## src/rtl/fifo_wr_arbiter.sv

```systemverilog
// fifo_wr_arbiter
// Round-robin arbiter sharing the write port of the async FIFO among NREQ
// requesters in the write clock domain. An owner keeps the port for up to
// BURST beats. wr_full gates wr_inc combinationally, so no write is issued
// while the FIFO is full.
// Optional feature: define FIFO_ARB_STALL_CNT_EN to add the 16-bit stall_cnt
// output, a saturating count of GRANT cycles stalled by wr_full.

module fifo_wr_arbiter #(
  parameter int unsigned DSIZE = 8,
  parameter int unsigned NREQ  = 4,
  parameter int unsigned BURST = 4
) (
  input  logic                  clk,
  input  logic                  rst,
  input  logic [NREQ-1:0]       req_valid,
  input  logic [NREQ*DSIZE-1:0] req_data,
  output logic [NREQ-1:0]       req_ready,
  output logic [NREQ-1:0]       gnt,
  output logic [DSIZE-1:0]      wr_data,
  output logic                  wr_inc,
  input  logic                  wr_full
`ifdef FIFO_ARB_STALL_CNT_EN
  ,
  output logic [15:0]           stall_cnt
`endif
);

  localparam int unsigned IW = (NREQ > 1) ? $clog2(NREQ) : 1;
  localparam int unsigned CW = $clog2(BURST) + 1;

  typedef enum logic {
    IDLE,
    GRANT
  } state_t;

  state_t          state;
  logic [IW-1:0]   owner;
  logic [IW-1:0]   last;
  logic [CW-1:0]   beat_cnt;

  logic            owner_valid;
  logic            xfer;
  logic            burst_done;
  logic            grant_end;
  logic [IW-1:0]   arb_base;
  logic            win_found;
  logic [IW-1:0]   win_idx;
  logic [NREQ-1:0] win_onehot;

  // Transfer qualification for the current owner; wr_full blocks the beat.
  always_comb begin
    owner_valid = req_valid[owner];
    xfer        = (state == GRANT) && owner_valid && !wr_full;
    burst_done  = xfer && (beat_cnt == CW'(BURST - 1));
    grant_end   = (state == GRANT) && (burst_done || !owner_valid);
  end

  // Round-robin search starting just above the reference index, wrapping.
  // While granted the reference is the current owner, so an ending owner
  // drops to lowest priority and a handoff needs no idle cycle.
  always_comb begin
    int unsigned cand;
    arb_base  = (state == GRANT) ? owner : last;
    win_found = 1'b0;
    win_idx   = '0;
    cand      = 0;
    for (int unsigned i = 1; i <= NREQ; i++) begin
      cand = (32'(arb_base) + i) % NREQ;
      if (!win_found && req_valid[cand]) begin
        win_found = 1'b1;
        win_idx   = IW'(cand);
      end
    end
    win_onehot = NREQ'(1) << win_idx;
  end

  // Write-port drive: only the owner sees ready, and only on a real transfer.
  always_comb begin
    req_ready = '0;
    if (xfer) begin
      req_ready[owner] = 1'b1;
    end
    wr_inc  = xfer;
    wr_data = req_data[owner*DSIZE +: DSIZE];
  end

  // Grant FSM: owner, one-hot grant, beat counter and round-robin pointer.
  always_ff @(posedge clk or posedge rst) begin
    if (rst) begin
      state    <= IDLE;
      gnt      <= '0;
      owner    <= '0;
      last     <= IW'(NREQ - 1);
      beat_cnt <= '0;
    end else begin
      case (state)
        IDLE: begin
          if (win_found) begin
            state    <= GRANT;
            owner    <= win_idx;
            gnt      <= win_onehot;
            beat_cnt <= '0;
          end
        end
        GRANT: begin
          if (grant_end) begin
            last <= owner;
            if (win_found) begin
              owner    <= win_idx;
              gnt      <= win_onehot;
              beat_cnt <= '0;
            end else begin
              state    <= IDLE;
              gnt      <= '0;
              beat_cnt <= '0;
            end
          end else if (xfer) begin
            beat_cnt <= beat_cnt + CW'(1);
          end
        end
        default: begin
          state <= IDLE;
          gnt   <= '0;
        end
      endcase
    end
  end

`ifdef FIFO_ARB_STALL_CNT_EN
  logic [15:0] stall_q;

  // Saturating count of cycles where the owner has data but the FIFO is full.
  always_ff @(posedge clk or posedge rst) begin
    if (rst) begin
      stall_q <= '0;
    end else if ((state == GRANT) && owner_valid && wr_full && (stall_q != '1)) begin
      stall_q <= stall_q + 16'd1;
    end
  end

  assign stall_cnt = stall_q;
`endif

endmodule

```

## config.mk

```make
export PLATFORM = ihp-sg13g2
export DESIGN_NAME = fifo_wr_arbiter
export DESIGN_NICKNAME = d
export VERILOG_FILES = /design/src/rtl/fifo_wr_arbiter.sv
export SDC_FILE = /design/constraint.sdc
export NUM_CORES = 1
export LEC_CHECK = 0
export BUFFER_PORTS_ARGS = -buffer_cell sg13g2_buf_4
export CAP_MARGIN = 0
export CORE_AREA = 22 22 85 88
export CTS_CLUSTER_SIZE = 8
export DETAILED_ROUTE_END_ITERATION = 10
export DIE_AREA = 0 0 107 110
export PLACE_DENSITY_LB_ADDON = 0.25
export SLEW_MARGIN = 20
export SYNTH_ARGS = -nofsm -noshare
export SYNTH_HDL_FRONTEND = slang
export SYNTH_SLANG_ARGS = --single-unit
```

## constraint.sdc

```tcl
create_clock -name clk -period 1.33 [get_ports clk]
set_input_delay 0.133 -clock clk [delete_from_list [all_inputs] [get_ports clk]]
set_output_delay 0.133 -clock clk [all_outputs]
set_load 0.005 [all_outputs]
```

## ihp-sg13g2_excerpts/config.mk

```make
# Excerpt of ihp-sg13g2/config.mk
# A value set with ?= is a default, which the design's own settings replace.
export DONT_USE_CELLS += \
sg13g2_lgcp_1 \
sg13g2_sighold \
sg13g2_slgcp_1 \
sg13g2_dfrbp_2
export IO_PLACER_V ?= Metal2
export IO_PLACER_H ?= Metal3
export CORE_MARGIN ?= 17.5
export PLACE_DENSITY ?= 0.65
export MIN_ROUTING_LAYER    ?= Metal2
export MAX_ROUTING_LAYER    ?= Metal5
```

## ihp-sg13g2_excerpts/tech.lef

```lef
# Excerpt of ihp-sg13g2/lef/sg13g2_tech.lef
LAYER Metal2
  TYPE ROUTING ;
  DIRECTION VERTICAL ;
  PITCH 0.48 ;
  WIDTH 0.20 ;
END Metal2
LAYER Metal3
  TYPE ROUTING ;
  DIRECTION HORIZONTAL ;
  PITCH 0.42 ;
  WIDTH 0.20 ;
END Metal3
LAYER Metal4
  TYPE ROUTING ;
  DIRECTION VERTICAL ;
  PITCH 0.48 ;
  WIDTH 0.20 ;
END Metal4
LAYER Metal5
  TYPE ROUTING ;
  DIRECTION HORIZONTAL ;
  PITCH 0.42 ;
  WIDTH 0.20 ;
END Metal5
# Excerpt of ihp-sg13g2/lef/sg13g2_stdcell.lef
SITE CoreSite
  CLASS CORE ;
  SIZE 0.48 BY 3.78 ;
END CoreSite
```

## ihp-sg13g2_excerpts/setRC.tcl

```tcl
# Excerpt of ihp-sg13g2/setRC.tcl
# kohm/um and pF/um, for estimates until the routed wires are extracted.
set_layer_rc -layer Metal2 -resistance 2.53519E-03 -capacitance 1.69121E-04
set_layer_rc -layer Metal3 -resistance 1.54329E-03 -capacitance 1.82832E-04
set_layer_rc -layer Metal4 -resistance 6.31424E-04 -capacitance 1.66454E-04
set_layer_rc -layer Metal5 -resistance 6.84051E-04 -capacitance 8.57431E-05
set_wire_rc -signal -resistance 2.07259E-03 -capacitance 1.73072E-04
set_wire_rc -clock -resistance 2.48603E-03 -capacitance 1.44812E-04
```

## ihp-sg13g2_excerpts/cells.lib

```liberty
/* Parts of the Liberty data used for synthesis and timing (excerpt, values as in the source).
   Cells: for some kinds of gate, the type with the most total area after synthesis (run 1). Some
   cells of the worst setup path after synthesis (run 1) are included. Some of that path's arcs have
   their delay table, with only the index points near the path's slews and loads. Of an arc's
   conditions, only those that set its delay on the path are kept. Everything else is left out. */
/* ihp-sg13g2/lib/sg13g2_stdcell_typ_1p20V_25C.lib */
library (sg13g2_stdcell_typ_1p20V_25C) {
  delay_model : table_lookup;
  capacitive_load_unit (1,pf);
  leakage_power_unit : "1pW";
  time_unit : "1ns";
  voltage_unit : "1V";
  input_threshold_pct_fall : 50;
  input_threshold_pct_rise : 50;
  nom_temperature : 25;
  nom_voltage : 1.2;
  output_threshold_pct_fall : 50;
  output_threshold_pct_rise : 50;
  slew_lower_threshold_pct_fall : 20;
  slew_lower_threshold_pct_rise : 20;
  slew_upper_threshold_pct_fall : 80;
  slew_upper_threshold_pct_rise : 80;
  operating_conditions (sg13g2_stdcell_typ_1p20V_25C) {
    process : 1;
    temperature : 25;
    voltage : 1.2;
  }
  lu_table_template (TIMING_DELAY_7x7ds1) {
    variable_1 : input_net_transition;
    variable_2 : total_output_net_capacitance;
  }
  cell (sg13g2_a22oi_1) {
    area : 10.8486;
    pin (Y) {
      direction : "output";
      function : "!((A1*A2)+(B1*B2))";
      timing () {
        related_pin : "A1";
        timing_sense : negative_unate;
        timing_type : combinational;
        when : "(A2 * B1)";
        cell_rise (TIMING_DELAY_7x7ds1) {
          index_1 ("0.0186, 0.0966, 0.174");
          index_2 ("0.001, 0.0234");
          values ( \
            "0.0540753, 0.18555", \
            "0.082028, 0.218856", \
            "0.0986505, 0.246579" \
          );
        }
      }
    }
    pin (A1) {
      direction : "input";
      capacitance : 0.00310361;
    }
    pin (A2) {
      direction : "input";
      capacitance : 0.00309569;
    }
    pin (B1) {
      direction : "input";
      capacitance : 0.00303787;
    }
    pin (B2) {
      direction : "input";
      capacitance : 0.00301539;
    }
  }
  cell (sg13g2_buf_8) {
    area : 23.5872;
    pin (X) {
      direction : "output";
      function : "A";
      timing () {
        related_pin : "A";
        timing_sense : positive_unate;
        timing_type : combinational;
        cell_rise (TIMING_DELAY_7x7ds1) {
          index_1 ("0.0186, 0.0966");
          index_2 ("0.001, 0.1872");
          values ( \
            "0.0558704, 0.128711", \
            "0.0936785, 0.167695" \
          );
        }
      }
    }
    pin (A) {
      direction : "input";
      capacitance : 0.00856578;
    }
  }
  cell (sg13g2_dfrbpq_1) {
    area : 48.9888;
    cell_leakage_power : 510.516;
    pin (Q) {
      direction : "output";
      function : "IQ";
    }
    pin (CLK) {
      direction : "input";
      capacitance : 0.00276968;
    }
    pin (D) {
      direction : "input";
      capacitance : 0.00141962;
    }
    pin (RESET_B) {
      direction : "input";
      capacitance : 0.00508666;
    }
    ff (IQ,IQN) {
      clear : "RESET_B'";
      clocked_on : "CLK";
      next_state : "D";
    }
  }
  cell (sg13g2_mux2_1) {
    area : 18.144;
    pin (X) {
      direction : "output";
      function : "(!S*A0)+(S*A1)";
      timing () {
        related_pin : "S";
        timing_sense : negative_unate;
        timing_type : combinational;
        when : "(A0 * !A1)";
        cell_fall (TIMING_DELAY_7x7ds1) {
          index_1 ("0.0186, 0.0966");
          index_2 ("0.001, 0.0234");
          values ( \
            "0.138607, 0.204684", \
            "0.171992, 0.237997" \
          );
        }
      }
    }
    pin (A0) {
      direction : "input";
      capacitance : 0.00278055;
    }
    pin (A1) {
      direction : "input";
      capacitance : 0.00288461;
    }
    pin (S) {
      direction : "input";
      capacitance : 0.00505031;
    }
  }
  cell (sg13g2_mux4_1) {
    area : 38.1024;
    cell_leakage_power : 464.975;
    pin (X) {
      direction : "output";
      function : "(A0*(!S0*!S1))+(A1*(S0*!S1))+(A2*(!S0*S1))+(A3*(S0*S1))";
    }
    pin (A0) {
      direction : "input";
      capacitance : 0.0027824;
    }
    pin (A1) {
      direction : "input";
      capacitance : 0.00275974;
    }
    pin (A2) {
      direction : "input";
      capacitance : 0.00278105;
    }
    pin (A3) {
      direction : "input";
      capacitance : 0.00284281;
    }
    pin (S0) {
      direction : "input";
      capacitance : 0.00824878;
    }
    pin (S1) {
      direction : "input";
      capacitance : 0.00501805;
    }
  }
  cell (sg13g2_nand2_1) {
    area : 7.2576;
    cell_leakage_power : 81.2456;
    pin (Y) {
      direction : "output";
      function : "!(A*B)";
    }
    pin (A) {
      direction : "input";
      capacitance : 0.00288593;
    }
    pin (B) {
      direction : "input";
      capacitance : 0.00297812;
    }
  }
  cell (sg13g2_nor2_1) {
    area : 7.2576;
    cell_leakage_power : 82.9235;
    pin (Y) {
      direction : "output";
      function : "!(A+B)";
    }
    pin (A) {
      direction : "input";
      capacitance : 0.00304068;
    }
    pin (B) {
      direction : "input";
      capacitance : 0.00291906;
    }
  }
  cell (sg13g2_o21ai_1) {
    area : 9.072;
    cell_leakage_power : 126.64;
    pin (Y) {
      direction : "output";
      function : "!((A1+A2)*B1)";
      timing () {
        related_pin : "A2";
        timing_sense : negative_unate;
        timing_type : combinational;
        cell_rise (TIMING_DELAY_7x7ds1) {
          index_1 ("0.0186, 0.0966, 0.174");
          index_2 ("0.001, 0.0234");
          values ( \
            "0.0584838, 0.216364", \
            "0.0878974, 0.251992", \
            "0.108542, 0.286795" \
          );
        }
      }
    }
    pin (A1) {
      direction : "input";
      capacitance : 0.00337155;
    }
    pin (A2) {
      direction : "input";
      capacitance : 0.0033406;
    }
    pin (B1) {
      direction : "input";
      capacitance : 0.00320963;
    }
  }
}
```

Word-level counts from Yosys, hierarchy flattened
Cells that the tools add are included.
{"block": "totals", "ff_bits": 12, "in_bits": 39, "out_inout_bits": 17, "word_cells": 76}
{"block": "op_classes", "add_sub_neg": 5, "magnitude_cmp": 6, "n_eq_ne": 4, "shift": 2, "muxes": 36, "n_bitwise": 1, "reduce_logical": 17}
{"op": "$shiftx 32x6->8", "n": 1}
{"op": "$mux 4", "n": 4}
{"op": "$lt 2x3->1 const B", "n": 5}
{"op": "$mux 2", "n": 7}
{"op": "$mux 1", "n": 12}
{"op": "$bmux 1 s2", "n": 5}
{"op": "$mux 3", "n": 3}
{"op": "$logic_and 1x1->1", "n": 8}
{"op": "$pmux 4 s2", "n": 1}
{"op": "$pmux 3 s2", "n": 1}
{"op": "$reduce_and 2->1", "n": 3}
{"op": "$logic_not 1->1", "n": 5}
{"op": "$add 2x1->2 const B", "n": 2}
{"op": "$add 2x2->2 const B", "n": 2}
{"op": "$pmux 2 s2", "n": 1}
{"op": "$shl 1x2->4 const A", "n": 1}
{"op": "$add 3x1->3 const B", "n": 1}
{"op": "$eq 3x2->1 const B", "n": 1}
{"op": "$ne 3x2->1 const B", "n": 1}
{"op": "$demux 1 s2", "n": 1}
{"op": "$ge 2x1->1 const B", "n": 1}
{"op": "$ne 2x1->1 const B", "n": 1}
{"op": "$ne 2x2->1 const B", "n": 1}
{"op": "$pmux 1 s2", "n": 1}
{"op": "other kinds (2)", "n": 2}

Depth between registers and ports, before layout
Gate-level depths: netlist (run 1).
{"block": "logic_depth", "ltp_word": 18, "ltp_mapped": 6, "depth_no_buf": 5}

Worst setup path after synthesis (run 1)
OpenSTA, ideal clock, no wires.
{"block": "synth_timing", "kind": "reg2reg", "start": "register owner[1]", "end": "register gnt[2]", "arrival_ns": 0.973, "required_ns": 1.201, "setup_slack_ns": 0.228, "path_stages_with_launch": 7, "n_path_buf": 1, "period_less_slack_ns": 1.102, "cell_sequence": "dfrbpq_1 -> buf_8 -> mux2_1 -> a22oi_1 -> o21ai_1 -> nand2b_1 -> o21ai_1"}
{"block": "synth_via", "elab_chain_cells": 18}
{"item": "start: declaration", "line_no": "38", "source": "logic [IW-1:0] owner;"}
{"item": "start signal: assignment", "line_no": "101", "source": "owner <= win_idx;"}
{"item": "start signal: assignment", "line_no": "110", "source": "owner <= win_idx;"}
{"item": "$mux 2", "line_no": "64", "source": "arb_base = (state == GRANT) ? owner : last;"}
{"item": "$add 2x1->2", "line_no": "69", "source": "cand = (32'(arb_base) + i) % NREQ;"}
{"item": "$bmux 1 s2", "line_no": "70", "source": "if (!win_found && req_valid[cand]) begin"}
{"item": "$mux 1 (implied by the code)", "line_no": "70"}
{"item": "$mux 1", "line_no": "70"}
{"item": "$logic_not 1->1", "line_no": "70"}
{"item": "$logic_and 1x1->1", "line_no": "70"}
{"item": "$mux 1", "line_no": "70"}
{"item": "(+2 left out)"}
{"item": "$mux 1", "line_no": "70"}
{"item": "$logic_not 1->1", "line_no": "70"}
{"item": "$logic_and 1x1->1", "line_no": "70"}
{"item": "$mux 2", "line_no": "70"}
{"item": "$shl 1x2->4", "line_no": "75", "source": "win_onehot = NREQ'(1) << win_idx;"}
{"item": "$mux 4", "line_no": "109", "source": "if (win_found) begin"}
{"item": "$mux 4", "line_no": "107", "source": "if (grant_end) begin"}
{"item": "$pmux 4 s2", "line_no": "97", "source": "case (state)"}
{"item": "end signal: assignment", "line_no": "102", "source": "gnt <= win_onehot;"}
{"item": "end signal: assignment", "line_no": "111", "source": "gnt <= win_onehot;"}
{"item": "end: declaration", "line_no": "19", "source": "output logic [NREQ-1:0] gnt,"}
Several ways; a longest one is shown, not always the timed one. The select of a mux whose other input is x is not followed.
A chain may end at the register's enable or synchronous reset.

Final worst setup path (run 1)
{"block": "layout_timing", "start": "register owner[0]", "end": "output wr_data[6]"}
{"block": "layout_via", "elab_chain_cells": 1}
{"item": "$shiftx 32x6->8", "line_no": "85", "source": "wr_data = req_data[owner*DSIZE +: DSIZE];"}
{"item": "end: declaration", "line_no": "20", "source": "output logic [DSIZE-1:0] wr_data,"}
Every way passes these cells.

Cells and area after synthesis (run 1), for the excerpt's cell types
{"lib_cell": "dfrbpq_1", "n": 12, "area_um2": 587.9}
{"lib_cell": "mux4_1", "n": 8, "area_um2": 304.8}
{"lib_cell": "o21ai_1", "n": 15, "area_um2": 136.1}
{"lib_cell": "nand2_1", "n": 11, "area_um2": 79.8}
{"lib_cell": "mux2_1", "n": 4, "area_um2": 72.6}
{"lib_cell": "nor2_1", "n": 8, "area_um2": 58.1}
{"lib_cell": "buf_8", "n": 1, "area_um2": 23.6}
{"lib_cell": "a22oi_1", "n": 1, "area_um2": 10.8}
{"lib_cell": "types not in the excerpt (15)", "n": 41, "area_um2": 372.0}
{"lib_cell": "total", "n": 101, "area_um2": 1645.6}

Worst setup path after synthesis (run 1), arc by arc
OpenSTA, ideal clock, no wires.
{"block": "synth_path_start", "kind": "reg2reg", "launch_clock_arrival_ns": 0.0000}
{"lib_cell": "dfrbpq_1", "pins": "CLK -> Q", "edge_in_out": "rise -> rise", "input_slew_ns": 0.0000, "fanout": 1, "load_cap_pF": 0.0087, "arc_delay_ns": 0.1698, "t_out_ns": 0.1698}
{"lib_cell": "buf_8", "pins": "A -> X", "edge_in_out": "rise -> rise", "input_slew_ns": 0.0467, "fanout": 8, "load_cap_pF": 0.0474, "arc_delay_ns": 0.0878, "t_out_ns": 0.2576}
{"lib_cell": "mux2_1", "pins": "S -> X", "edge_in_out": "rise -> fall", "input_slew_ns": 0.0379, "fanout": 3, "load_cap_pF": 0.0091, "arc_delay_ns": 0.1708, "t_out_ns": 0.4284}
{"lib_cell": "a22oi_1", "pins": "A1 -> Y", "edge_in_out": "fall -> rise", "input_slew_ns": 0.0520, "fanout": 6, "load_cap_pF": 0.0195, "arc_delay_ns": 0.1766, "t_out_ns": 0.6050}
{"lib_cell": "o21ai_1", "pins": "A2 -> Y", "edge_in_out": "rise -> fall", "input_slew_ns": 0.2002, "fanout": 5, "load_cap_pF": 0.0137, "arc_delay_ns": 0.1502, "t_out_ns": 0.7551}
{"lib_cell": "nand2b_1", "pins": "A_N -> Y", "edge_in_out": "fall -> fall", "input_slew_ns": 0.1125, "fanout": 3, "load_cap_pF": 0.0092, "arc_delay_ns": 0.1341, "t_out_ns": 0.8893}
{"lib_cell": "o21ai_1", "pins": "A2 -> Y", "edge_in_out": "fall -> rise", "input_slew_ns": 0.0779, "fanout": 1, "load_cap_pF": 0.0014, "arc_delay_ns": 0.0838, "t_out_ns": 0.9731}
{"block": "synth_capture", "arrival_ns": 0.9731, "required_ns": 1.2012, "setup_slack_ns": 0.2282}

==> impl_metrics.ini, run 1 <==
[worst_setup_path]
crit_arrival_ns = 1.09
cp-end-kind = output port
crit_path_top_delay_cell = mux4_1
cp.required_ns = 1.20
path_delay_family = buffers and inverters
start_kind = flop
worstPathCellList = buf_1 > mux4_1 > buf_4
critPathMaxFanout = 8
worst-path-buf-inv = 2
cpPeakStageDelay_ns = 0.30
crit_type = reg2out

[route]
wl_metal2_mm = 2.315
viasPerCell = 5.852
drtAntennaViolNets = 0
drt_iter0_markers = 80
wl_metal3_mm = 2.127
num_vias = 948
routed_wl_mm = 4.600
routedWlPerCell_um = 28.40
drc = 0
top_layer_used = Metal4
wl_metal4_um = 156
first_pass_iters = 4

[sta]
maxSlewHeadroom_pct = 89.24
fmax_ghz = 0.8174
tns_ns = 0
holdWs_ns = 0.2460
rsz0062_at_grt = no
finalSetupViolations = 0
fin_ws_ns = 0.1066
drv_fanout = 0
hold_violations = 0
tightest_slew_ns = 0.2699
fin_crit_ns = 1.223
drv_slew = 0
timing.final.crit_share_pct = 91.98
fin_worst_skew_ns = 0.001654

[global_routing]
grt_first_pass_wirelength_mm = 6.919
grt-ovfl-total = 0
antenna_found_initial = 0
grt_use_total_pct = 5.535
grt_max_degree = 9
grt_pass1_vias = 999

[die]
core_um2 = 4041
dieArea_um2 = 11770
ios = 56
die_h_um = 110
rows = 17
nWellTaps = 0
start_util_pct = 40.73
dieWidth_um = 107

[layout]
final_cell_count_no_fill = 162
drive_gt1_share_pct = 35.80
area_delta_synth_final_pct = 50.50
multi_input_area_um2 = 974.3
fin_util_pct = 61.29
seq_area_um2 = 587.9
postLayoutCellArea_um2 = 2477
fin_nets = 203
final.fill_count = 223
n_antenna_cell = 0

[placed_design]
place_congestion = 0.5501
dp_cells = 159
place_hpwl_mm = 4.144
portBuffers = 55
placed_area_um2 = 2449
place_ws_ns = 0.1735

[yosys]
synth_top_area_share_pct = 35.72
ys_warn_count = 1
synth_cell_types = 23
synth.most_common_cell = o21ai_1
synth_common_cells = 15 x o21ai_1, 12 x dfrbpq_1, 11 x nand2_1
ys_seq_area_share_pct = 35.72
synthFlopType = dfrbpq_1
synth_top_area_cell = dfrbpq_1
syn_avg_cell_area_um2 = 16.29
ys_ff_latch = 12
synth_nets = 140
netlist_area_um2 = 1646
synthTopCellsByArea = dfrbpq_1 36%, mux4_1 19%, o21ai_1 8.3%
synth_cells = 101

[cts]
clk_latency_ns = 0.17
root_buffer = buf_2
cts_tree = built
htreeDepth = 1
clk_pin_slew_worst_paths_ns = 0.06
cts_resized = 0
cts_buffers = 3
cts.path.max_buffers = 2
cts_hold_buf = 0
postCtsSetupRepairBufs = 0
cts.sinks = 12

[run_status]
status = finished clean

[power_and_ir_drop]
power_mw = 1.905
ir_drop_uv = 7290
p_per_area_nw_per_um2 = 769.2
leakage_nw = 116.4

[run]
cap_viol_max_count = 0

[hold_path]
worstHoldPathType = in2async
## final cells by class
class / instances / area share, %
timing repair buffer: 62 / 34.29
sequential: 12 / 23.74
inverter: 7 / 1.538
clock buffer: 3 / 1.099
multi-input combinational: 78 / 39.34
## where the power goes
part	internal (mW)	total [mW]	switching (mW)
combinational	0.643	1.05	0.409
clock	0.0451	0.114	0.0686
sequential	0.663	0.739	0.0753
total	1.35	1.90	0.553
## worst reg2reg max path, stage by stage, from the launching register on
cell,delay [ns]
dfrbpq_1,0.27
buf_1,0.16
nand2_1,0.09
and3_1,0.11
a221oi_1,0.20
nand2b_1,0.15
o21ai_1,0.10
## cell families (layout without fill, tap and decap cells)
group,Yosys count,in the layout,share of synthesized area [%]
AND/OR/NAND/NOR,45,45,23.82
AO/OA/AOI/OAI,21,21,12.46
multiplexers,12,12,22.93
flip-flops,12,12,35.72
buffers and inverters,11,72,5.072
## final timing paths
| kind | from | endpoint | slack [ns] | cells past startpoint |
|---|---|---|---|---|
| max | owner[0] | wr_data[6] | 0.11 | 3 |
| min reg2reg | gnt[2] | gnt[2] | 0.30 | 2 |
| min | rst | beat_cnt[1] | 0.25 | 2 |
| min in group clk | wr_full | beat_cnt[0] | 0.25 | 4 |
| max in group asynchronous | rst | state | 0.78 | 3 |
| max reg2reg | state | gnt[3] | 0.14 | 6 |
## layer usage
| layer | up-vias | track usage (%) |
|---|---|---|
| Metal1 | 502 | - |
| Metal2 | 422 | 13.89 |
| Metal3 | 24 | 8.631 |
| Metal4 | 0 | 0.2042 |
| Metal5 | - | 0 |
## sequential cells by signal (all words and copies together), names as in the netlist
name,count
last,2
gnt,4
owner,2
state,1
beat_cnt,3
## cell usage in the layout (no fill, tap or decap), drive strengths merged, types with 4 or more instances in the layout
master,Yosys,routed
or2,5,5
buf,4,65
mux2,4,4
nand2,11,11
inv,7,7
o21ai,15,15
mux4,8,8
nor2,8,8
dfrbpq,12,12
nand2b,5,5
Note: power is estimated with default switching activity, not from simulation.
==> inputs of run 2 (changes only) <==
--- a/config.mk
+++ b/config.mk
@@ -11,7 +11,7 @@
 export CTS_CLUSTER_SIZE = 8
 export DETAILED_ROUTE_END_ITERATION = 10
 export DIE_AREA = 0 0 107 110
-export PLACE_DENSITY_LB_ADDON = 0.25
+export PLACE_DENSITY = 0.74
 export SLEW_MARGIN = 20
 export SYNTH_ARGS = -nofsm -noshare
 export SYNTH_HDL_FRONTEND = slang
==> constraint.sdc (replaced) <==
create_clock -name clk -period 1.4 [get_ports clk]
set_input_delay 0.14 -clock clk [delete_from_list [all_inputs] [get_ports clk]]
set_output_delay 0.14 -clock clk [all_outputs]
set_load 0.005 [all_outputs]
==> impl_metrics.ini, run 2 (synthesis gave the netlist of run 1 again) <==
[route]
first_pass_iters = 4
wl_metal3_mm = 1.497
drtAntennaViolNets = 0
viasPerCell = 5.732
num_vias = 940
top_layer_used = Metal4
routedWlPerCell_um = 28.80
drt_iter0_markers = 23
routed_wl_mm = 4.723
wl_metal2_mm = 3.119
drc = 0
wl_metal4_um = 106

[die]
start_util_pct = 40.73
dieArea_um2 = 11770
nWellTaps = 0
rows = 17
core_um2 = 4041
ios = 56
dieWidth_um = 107
die_h_um = 110

[power_and_ir_drop]
power_mw = 1.821
p_per_area_nw_per_um2 = 731.2
ir_drop_uv = 3785
leakage_nw = 117.4

[cts]
cts_buffers = 3
cts.path.max_buffers = 2
cts_hold_buf = 0
postCtsSetupRepairBufs = 0
root_buffer = buf_2
cts.sinks = 12
cts_resized = 0
clk_pin_slew_worst_paths_ns = 0.07
clk_latency_ns = 0.17
htreeDepth = 1
cts_tree = built

[worst_setup_path]
critPathMaxFanout = 6
crit_type = reg2reg
cpPeakStageDelay_ns = 0.24
critPathLaunch = owner[0]
crit_path_top_delay_cell = dfrbpq_1
path_delay_family = simple AND/OR/NAND/NOR gates
cp-end-kind = flop
cp.required_ns = 1.43
worstPathCellList = buf_1 > nand2_1 > and3_1 > a221oi_1 > nand2b_1 > o21ai_1
path_depth = 6
rr_startpoint = owner[0]
crit_arrival_ns = 1.24
rr_worst_depth = 6
worst-path-buf-inv = 1
start_kind = flop

[sta]
hold_violations = 0
drv_slew = 0
tightest_slew_ns = 0.3050
fmax_ghz = 0.8259
fin_ws_ns = 0.1891
fin_worst_skew_ns = 0.007655
fin_crit_ns = 1.211
finalSetupViolations = 0
rsz0062_at_grt = no
drv_fanout = 0
timing.final.crit_share_pct = 86.49
tns_ns = 0
maxSlewHeadroom_pct = 87.84

[hold_path]
hold-path-cell-count = 2
holdCritStartpoint = req_valid[0]
worstHoldPathType = in2reg

[layout]
final_cell_mix = 55 x buf_4, 15 x o21ai_1, 12 x dfrbpq_1, 11 x nand2_1, 9 x buf_1
fin_nets = 205
final_common_cell = buf_4
drive_gt1_share_pct = 35.37
max_flop_register = gnt
largest_reg_flops = 4
area_delta_synth_final_pct = 51.38
n_antenna_cell = 0
largestRegisters = gnt x4, beat_cnt x3

[run_status]
status = finished clean

[global_routing]
grt_pass1_vias = 990
grt-ovfl-total = 0
grt_use_total_pct = 5.778
antenna_found_initial = 0
grt_max_degree = 9
grt_first_pass_wirelength_mm = 7.113

[placed_design]
place_ws_ns = 0.2057
place_hpwl_mm = 4.249
place_congestion = 0.4878
portBuffers = 55

[run]
cap_viol_max_count = 0
run 2: cell types whose count changed in the layout (fill, tap and decap cells not counted):
cell | previous run | this run
buf_1 | 7 | 9
run 2: final timing paths:
| path | slack, ns | to |
|---|---|---|
| max in group asynchronous | 0.84 | gnt[1] |
| worst max register to register | 0.19 | gnt[3] |
| worst max-delay path | 0.19 | gnt[3] |
| min in group asynchronous | 0.27 | gnt[0] |
| worst min-delay path | 0.24 | state |
| worst min register to register | 0.30 | beat_cnt[2] |
run 2: metal layers:
layer	vias up	track usage, %
Metal3	16	7.070
Metal5	-	0
Metal4	0	0
Metal1	507	-
Metal2	417	17.20
run 2: through the flow:
step	utilization (%)	instance area [um2]	std cells	hold WS, ns
2_1_floorplan	-	1646	101	0.2541
3_3_place_gp	60.98	2464	161	0.2672
3_5_place_dp	60.98	2464	161	0.2807
4_1_cts	61.65	2491	164	0.2398
5_1_grt	61.65	2491	164	0.2489
6_report	61.65	2491	164	0.2426
run 2: power breakdown:
group	total (mW)	internal, mW	switching [mW]
sequential	0.689	0.630	0.0593
clock	0.109	0.0429	0.0658
combinational	1.02	0.618	0.405
total	1.82	1.29	0.530
run 2: worst reg2reg max path, stage by stage (launching register included):
cell	delay (ns)
dfrbpq_1	0.24
buf_1	0.17
nand2_1	0.10
and3_1	0.11
a221oi_1	0.22
nand2b_1	0.14
o21ai_1	0.10
run 2: layout make-up:
cell class | instances | area, um2
Fill cell | 218 | 1550
Multi-Input combinational cell | 78 | 974.3
Timing Repair Buffer | 64 | 863.7
Sequential cell | 12 | 587.9
Inverter | 7 | 38.10
Clock buffer | 3 | 27.22
